### config.mk
export PLATFORM = ihp-sg13g2
export DESIGN_NAME = ac_datapath
export DESIGN_NICKNAME = d
export VERILOG_FILES = /design/src/rtl/ac_datapath.sv
export SDC_FILE = /design/constraint.sdc
export NUM_CORES = 1
export LEC_CHECK = 0
export BUFFER_PORTS_ARGS = -buffer_cell sg13g2_buf_2
export CAP_MARGIN = 40
export CORE_MARGIN = 24
export CORE_UTILIZATION = 57
export DETAILED_ROUTE_END_ITERATION = 10
export GPL_TIMING_DRIVEN = 0
export PLACE_DENSITY = 0.79
export SETUP_SLACK_MARGIN = 0.15
export SYNTH_ARGS = -nofsm -noshare
export SYNTH_HDL_FRONTEND = slang
export SYNTH_SLANG_ARGS = --single-unit
### constraint.sdc
create_clock -name clk -period 2.3 [get_ports clk]
set_clock_uncertainty 0.2 [all_clocks]
set_input_delay 0.115 -clock clk [delete_from_list [all_inputs] [get_ports clk]]
set_output_delay 0.115 -clock clk [all_outputs]
set_load 0.03 [all_outputs]
### src/rtl/ac_datapath.sv
// ac_datapath: register file + accumulator + ALU behind a valid/ready micro-op port.
// Optional shift-add multiplier (opcode 13) is built when AC_DATAPATH_MUL_EN is defined;
// without it opcode 13 is rejected as illegal and the block is always ready.
module ac_datapath #(
    parameter  int WIDTH = 16,
    parameter  int NREG  = 8,
    localparam int RAW   = (NREG > 1) ? $clog2(NREG) : 1
) (
    input  logic             clk,
    input  logic             rst_n,
    input  logic             cmd_valid,
    output logic             cmd_ready,
    input  logic [3:0]       cmd_op,
    input  logic [RAW-1:0]   cmd_reg,
    input  logic [WIDTH-1:0] datain,
    output logic [WIDTH-1:0] dataout,
    output logic             z,
    output logic             c,
    output logic             busy,
    output logic             done,
    output logic             illegal
);

    localparam logic [3:0] OP_NOP  = 4'd0;
    localparam logic [3:0] OP_LDR  = 4'd1;
    localparam logic [3:0] OP_LDAC = 4'd2;
    localparam logic [3:0] OP_STAC = 4'd3;
    localparam logic [3:0] OP_ADD  = 4'd4;
    localparam logic [3:0] OP_SUB  = 4'd5;
    localparam logic [3:0] OP_AND  = 4'd6;
    localparam logic [3:0] OP_OR   = 4'd7;
    localparam logic [3:0] OP_XOR  = 4'd8;
    localparam logic [3:0] OP_INC  = 4'd9;
    localparam logic [3:0] OP_CLR  = 4'd10;
    localparam logic [3:0] OP_SHL  = 4'd11;
    localparam logic [3:0] OP_SHR  = 4'd12;
    localparam logic [3:0] OP_MUL  = 4'd13;

    localparam logic [RAW:0] NREG_W = NREG[RAW:0];

    logic [WIDTH-1:0] ac_q, ac_d;
    logic             z_q, z_d;
    logic             c_q, c_d;
    logic             done_q, done_d;
    logic             illegal_q, illegal_d;
    logic [WIDTH-1:0] reg_q [NREG];
    logic [WIDTH-1:0] reg_d [NREG];

    logic             accept;
    logic             uses_reg;
    logic             reg_ok;
    logic             op_known;
    logic             op_legal;
    logic             ac_wr;
    logic [WIDTH-1:0] rd;
    logic [WIDTH:0]   sum;

`ifdef AC_DATAPATH_MUL_EN
    localparam int            CW   = $clog2(WIDTH);
    localparam logic [CW-1:0] LAST = CW'(WIDTH - 1);

    typedef enum logic {S_IDLE, S_MUL} state_t;

    state_t           state_q, state_d;
    logic [WIDTH-1:0] mplier_q, mplier_d;
    logic [WIDTH-1:0] mcand_q, mcand_d;
    logic [WIDTH-1:0] prod_q, prod_d;
    logic [CW-1:0]    cnt_q, cnt_d;
    logic [WIDTH-1:0] partial;

    assign busy = (state_q == S_MUL);
`else
    assign busy = 1'b0;
`endif

    assign cmd_ready = !busy;
    assign accept    = cmd_valid && cmd_ready;
    assign dataout   = ac_q;
    assign z         = z_q;
    assign c         = c_q;
    assign done      = done_q;
    assign illegal   = illegal_q;

    // Decode legality: unknown opcodes and out-of-range register operands are rejected.
    always_comb begin
        uses_reg = ((cmd_op >= OP_LDR) && (cmd_op <= OP_XOR)) || (cmd_op == OP_MUL);
        reg_ok   = ({1'b0, cmd_reg} < NREG_W);
        op_known = (cmd_op <= OP_SHR);
`ifdef AC_DATAPATH_MUL_EN
        if (cmd_op == OP_MUL) op_known = 1'b1;
`endif
        op_legal = op_known && (!uses_reg || reg_ok);
        rd       = reg_ok ? reg_q[cmd_reg] : '0;
        sum      = {1'b0, ac_q} + {1'b0, rd};
    end

    // Next-state: single-cycle ALU ops at accept, multiplier sequencing while busy.
    always_comb begin
        ac_d      = ac_q;
        z_d       = z_q;
        c_d       = c_q;
        reg_d     = reg_q;
        done_d    = 1'b0;
        illegal_d = 1'b0;
        ac_wr     = 1'b0;
`ifdef AC_DATAPATH_MUL_EN
        state_d  = state_q;
        mplier_d = mplier_q;
        mcand_d  = mcand_q;
        prod_d   = prod_q;
        cnt_d    = cnt_q;
        partial  = prod_q + (mplier_q[0] ? mcand_q : '0);
`endif
        if (accept) begin
            done_d = 1'b1;
            if (!op_legal) begin
                illegal_d = 1'b1;
            end else begin
                case (cmd_op)
                    OP_LDR:  reg_d[cmd_reg] = datain;
                    OP_LDAC: begin ac_d = rd;          ac_wr = 1'b1; end
                    OP_STAC: reg_d[cmd_reg] = ac_q;
                    OP_ADD:  begin ac_d = sum[WIDTH-1:0]; c_d = sum[WIDTH]; ac_wr = 1'b1; end
                    OP_SUB:  begin ac_d = ac_q - rd;   c_d = (ac_q < rd); ac_wr = 1'b1; end
                    OP_AND:  begin ac_d = ac_q & rd;   ac_wr = 1'b1; end
                    OP_OR:   begin ac_d = ac_q | rd;   ac_wr = 1'b1; end
                    OP_XOR:  begin ac_d = ac_q ^ rd;   ac_wr = 1'b1; end
                    OP_INC:  begin ac_d = ac_q + 1'b1; ac_wr = 1'b1; end
                    OP_CLR:  begin ac_d = '0;          ac_wr = 1'b1; end
                    OP_SHL:  begin ac_d = ac_q << 1;   c_d = ac_q[WIDTH-1]; ac_wr = 1'b1; end
                    OP_SHR:  begin ac_d = ac_q >> 1;   c_d = ac_q[0];       ac_wr = 1'b1; end
`ifdef AC_DATAPATH_MUL_EN
                    OP_MUL: begin
                        // Snapshot operands; done is deferred to the final step.
                        done_d   = 1'b0;
                        state_d  = S_MUL;
                        mplier_d = ac_q;
                        mcand_d  = rd;
                        prod_d   = '0;
                        cnt_d    = '0;
                    end
`endif
                    default: ;
                endcase
            end
        end
`ifdef AC_DATAPATH_MUL_EN
        if (state_q == S_MUL) begin
            // One multiplier bit per cycle; only the low WIDTH product bits are kept.
            prod_d   = partial;
            mcand_d  = mcand_q << 1;
            mplier_d = mplier_q >> 1;
            cnt_d    = cnt_q + CW'(1);
            if (cnt_q == LAST) begin
                ac_d    = partial;
                ac_wr   = 1'b1;
                c_d     = 1'b0;
                done_d  = 1'b1;
                state_d = S_IDLE;
            end
        end
`endif
        if (ac_wr) z_d = (ac_d == '0);
    end

    // State registers; reset also aborts any multiply in flight.
    always_ff @(posedge clk) begin
        if (!rst_n) begin
            ac_q      <= '0;
            z_q       <= 1'b1;
            c_q       <= 1'b0;
            done_q    <= 1'b0;
            illegal_q <= 1'b0;
            for (int i = 0; i < NREG; i++) reg_q[i] <= '0;
`ifdef AC_DATAPATH_MUL_EN
            state_q  <= S_IDLE;
            mplier_q <= '0;
            mcand_q  <= '0;
            prod_q   <= '0;
            cnt_q    <= '0;
`endif
        end else begin
            ac_q      <= ac_d;
            z_q       <= z_d;
            c_q       <= c_d;
            done_q    <= done_d;
            illegal_q <= illegal_d;
            reg_q     <= reg_d;
`ifdef AC_DATAPATH_MUL_EN
            state_q  <= state_d;
            mplier_q <= mplier_d;
            mcand_q  <= mcand_d;
            prod_q   <= prod_d;
            cnt_q    <= cnt_d;
`endif
        end
    end

endmodule
======== Word level (Yosys, flattened, before mapping) ========
Index checks and enable logic that the tools add are counted.
storage, ports and cells
  register bits ........................... 148
  input port bits ......................... 26
  output and inout bits ................... 22
operators by class
  add/sub/neg operators ................... 3
  magnitude comparators ................... 4
  eq/ne operators ......................... 12
  muxes and demuxes ....................... 17
  bitwise operators ....................... 4
  reduce and logical (&&, ||, !) cells .... 8
operator list
  operator                                                                       count
  128-bit bitwise mux                                                            2
  128-bit one-hot mux with 2 select lines                                        1
  16-bit one-hot mux with 10 select lines                                        1
  16-bit two-way mux                                                             5
  16-bit binary-select mux with 3-bit select                                     1
  16-bit demux with 3-bit select                                                 1
  4-bit equality test (second input constant)                                    5
  16-bit by 16-bit adder with 17-bit output                                      1
  16-bit by 1-bit adder with 16-bit output (second input constant)               1
  16-bit bitwise AND                                                             1
  4-bit by 3-bit equality test with 1-bit output (second input constant)         4
  16-bit logical NOT                                                             1
  16-bit less-than comparator                                                    1
  16-bit OR                                                                      1
  16-bit subtractor                                                              1
  16-bit XOR                                                                     1
  10-bit OR reduction                                                            1
  4-bit by 2-bit equality test with 1-bit output (second input constant)         2
  3-bit AND reduction                                                            2
  1-bit two-way mux                                                              5
  4-bit by 1-bit equality test with 1-bit output (second input constant)         1
  4-bit >= comparator (second input constant)                                    1
  4-bit <= comparator (second input constant)                                    1
  4-bit by 1-bit less-than comparator with 1-bit output (second input constant)  1
  6 further kinds                                                                6

======== Logic depth before layout (Yosys ltp) ========
  word-level depth ........................ 9
  depth in mapped cells ................... 20
  gate-level depth less buffers ........... 14

======== Worst setup path after synthesis ========
OpenSTA, ideal clock, no wires.
  path type ............................... input-to-reg
  start ................................... input cmd_reg[0]
  end ..................................... register z_q (netlist: z)
  setup time .............................. 0.117 ns
  arrival ................................. 2.242 ns
  data required time ...................... 1.983 ns
  setup slack ............................. -0.259 ns
  stages .................................. 17
  cells stage by stage .................... buf_8 buf_4 mux2_1 mux4_1 buf_2 xnor2_1 nand2b_1 nor4_2 o21ai_1 a21o_1 a21o_1 a21oi_1 xor2_1 a21oi_1 or4_1 a221oi_1 a21o_1
between the ends
  cells in the longest elaborated chain, start to end .. 9
  elaborated cells between the ends (all ways) .. 13
  classes of those cells .................. add/sub (2); mux (6); bitwise (4); reduce/logical (1)
RTL lines
  element                                                     line  source
  start: declaration                                          14    input logic [RAW-1:0] cmd_reg,
  3-bit inverter with 4-bit output (implied by the code) (*)  93    rd = reg_ok ? reg_q[cmd_reg] : '0;
  16-bit binary-select mux with 3-bit select (*)              93
  16-bit two-way mux (implied by the code) (*) (2 in series)  93
  16-bit subtractor (tied with other cells)                   124   OP_SUB: begin ac_d = ac_q - rd; c_d = (ac_q < rd); ac_wr = 1'b1; end
  16-bit one-hot mux with 10 select lines (*)                 119   case (cmd_op)
  16-bit two-way mux (*)                                      116   if (!op_legal) begin
  16-bit two-way mux (*)                                      114   if (accept) begin
  16-bit logical NOT (*)                                      163   if (ac_wr) z_d = (ac_d == '0);
  end signal: assignment                                      184   z_q <= z_d;
  end: declaration                                            42    logic z_q, z_d;
Mark *: on every way between the ends. The rest lies on a longest branch, timed or not. The select of a mux whose other input is x is not followed.
A chain may end at the register's enable or synchronous reset.

======== Worst setup path in the final report ========
  start ................................... register reg_q[100] (netlist name)
  end ..................................... register ac_q[9] (netlist: dataout[9])
between the ends
  cells in the longest elaborated chain, start to end .. 7
  elaborated cells between the ends (all ways) .. 8
  classes of those cells .................. add/sub (2); mux (6)
RTL lines
  element                                                                                line     source
  start: declaration                                                                     46       logic [WIDTH-1:0] reg_q [NREG];
  start signal: assignment                                                               188      reg_q <= reg_d;
  16-bit binary-select mux with 3-bit select (*)                                         93
  16-bit two-way mux (implied by the code) (*) (2 in series)                             93
  16-bit subtractor / 16-bit by 16-bit adder with 17-bit output (equally long branches)  124, 94
  16-bit one-hot mux with 10 select lines (*)                                            119
  16-bit two-way mux (*)                                                                 116
  16-bit two-way mux (*)                                                                 114
  end signal: assignment                                                                 169      ac_q <= '0;
  end signal: assignment                                                                 183      ac_q <= ac_d;
  end: declaration                                                                       41       logic [WIDTH-1:0] ac_q, ac_d;
Marked as above.

==> qor.yml <==
status: "finished, violations left"
violations: "fanout limit, setup timing"
drv_fanout: 1
crit_type: "reg -> reg"
cp_data_required_time_ns: 2.34
gp_congestion: 0.518
synth-compound-area-share_pct: 20.6
power_density_mw_per_mm2: 296
timing.fmax_mhz: 332
ant_nets: 0
dp.final_hpwl_um: 46100
end_kind: "flip-flop"
path_max_fanout: 5
cts_root_buf: "buf_8"
muxShareOfSynthArea_pct: 5.65
final_core_util_pct: 73.5
leakagePower_nw: 705
grt-ovfl-total: 0
wire_per_inst_um: 31.1
crit_arrival_ns: 3.06
syn2layout_area_growth_pct: 25.2
vias: 13100
ir_drop_mv: 5.81
synth_seq_cells: 148
synth-seq-area-share_pct: 36.6
cap_violations: 0
hp-class: "in -> reg"
port_buffers: 39
cp-start-kind: "flip-flop"
drt_iter0_drc: 1386
synthSimpleGateAreaFrac_pct: 28.4
setup_slack_ns: -0.716
drive_above_1_share_pct: 10.7
dieArea_mm2: 0.0550
fin_crit_ns: 3.02
finalSetupViolCount: 12
wl_metal4_um: 9770
antenna_found_initial: 0
rows: 48
fillers: 1597
hold_slack_ns: 0.0497
synth_commonest_cells: "nor2_1, o21ai_1, dfrbpq_1"
clk_path_buf_depth: 3
synth_comb_area_leader: "simple AND/OR/NAND/NOR gates"
h-tree-depth: 5
ys_top_cells_by_area: "dfrbpq_1, nor2_1, o21ai_1"
clock_latency_ns: 0.37
diodes: 0
drt_wl_total_um: 60000
io_pins: 48
start_util_pct: 58.7
synth_top_flop_cell: "dfrbpq_1"
cts_sinks: 148
hold_viol: 0
die_y_um: 235
post-route-period-util_pct: 131
cts_tree: "built"
yosysWarnings: 1
clk_pin_slew_ns: 0.03
nets: 1946
syn_area_per_cell_um2: 13.4
synth.distinct_cells: 39
netlist_instances: 1478
via_per_inst: 6.80
drc: 0
dr.max_layer_used: "Metal5"
tap_cells: 0
synth.most_common_cell: "nor2_1"
core-area_mm2: 0.0338
yosys.area.top_type: "dfrbpq_1"
grt_pass1_wl_um: 89500
worst_slew_pin_slew_ns: 0.500
dieWidth_um: 235
pre_cts_ws_ns: -1.83
dr.pass1.iters: 7
yosys.area.top_type_share_pct: 36.6
grt_max_degree: 17
slew_headroom_pct: 80.0
cts_made_buffers: 49
rsz0062_at_grt: "yes"
slew_viol_final: 0
wl_metal3_um: 23800
wl_metal2_um: 26300
grt_usage_pct: 14.2
synth_xor_area_share_pct: 1.39
synth_area_mm2: 0.0198
grt_pass1_vias: 12200
==> worst paths after layout <==
check                                start  depth (start not counted)  slack (ns)    endpoint
worst min-delay path            datain[13]                          5        0.05   reg_q[93]
worst max register to register  reg_q[100]                         26       -0.72  dataout[9]
worst min register to register  reg_q[108]                          2        0.11  reg_q[108]
worst max-delay path            reg_q[100]                         26       -0.72  dataout[9]
==> placed cells by master (no fill, tap or decap), types with 11 or more instances in the layout <==
cell      instances
and3_1           14
mux2_1           44
or2_1            19
buf_1           272
buf_2            87
nand3_1          24
tiehi           149
nor3_1           30
nor2_1          293
o21ai_1         153
nand2_1         136
and2_1           29
xnor2_1          18
a221oi_1         49
nand3b_1         11
inv_1            45
buf_16           19
dfrbpq_1        145
a22oi_1          39
a21o_1           22
buf_8            49
nand4_1          21
a21oi_1         131
nor2b_1          16
nand2b_1         17
==> cell families after synthesis <==
group / after synthesis
compound gates: 403
other cells: 2
flops: 148
mux: 53
buf+inv: 183
simple gates: 670
xor+xnor: 19
==> where the power goes <==
group	switching (mW)	internal [mW]
combinational	0.466	0.276
sequential	0.00841	3.52
clock	0.998	2.08
==> what timing repair did <==
action                                  4_1_cts  5_1_grt
endpoints found under the setup margin      106       14
gates resized for setup                      70       19
pin swaps                                    58       33
hold buffers                                  5        0
setup buffers                                83       17
endpoints found under the hold margin         9        0
==> metrics by stage <==
stage	power (mW)	std cells	area, um^2	TNS [ns]
global route	7.49	1930	24800	-6.68
floorplan	3.97	1626	21000	-0.295
detailed placement	4.17	1764	22000	-62.07
finish	7.34	1930	24800	-5.45
global placement	4.13	1665	21300	-5.93
CTS	7.28	1913	24600	-3.89
==> worst max-delay path, stage by stage, from the launching register on <==
cell and delay, ns:
dfrbpq_2 0.19, mux2_1 0.15, a221oi_1 0.15, buf_2 0.13, o21ai_1 0.08, buf_4 0.10, buf_8 0.08, xnor2_1 0.13
buf_2 0.13, nor3_1 0.11, o21ai_1 0.08, nand4_1 0.07, buf_2 0.11, buf_1 0.08, a21oi_2 0.06, nor4_1 0.19
o21ai_1 0.13, buf_1 0.09, buf_1 0.07, buf_1 0.07, buf_1 0.07, buf_1 0.07, buf_1 0.08, buf_1 0.07
buf_1 0.06, buf_1 0.07, nor2_2 0.05
==> layout make-up <==
class / instances / area, um^2 / area share, %
plain buffers: 147 / 1350 / 5.43
clock buffers: 49 / 1500 / 6.06
repair buffers: 243 / 2110 / 8.51
multi-input cells: 1145 / 11300 / 45.3
flip-flops and latches: 148 / 7260 / 29.2
tie cells: 150 / 1090 / 4.39
clock inverters: 12 / 65.3 / 0.263
inverters: 36 / 201 / 0.811
==> metal layers <==
metal   global-route usage (%)  up-vias
Metal3                    19.9     1141
Metal4                    3.90       35
Metal5                       0        -
Metal2                    35.2     5925
Metal1                       -     6018
==> sequential cells by signal (all words and copies together) (netlist names) <==
register / cells
c: 1
dataout: 16
done: 1
illegal: 1
reg_q: 128
z: 1
Power figures use the tool's default switching activity.
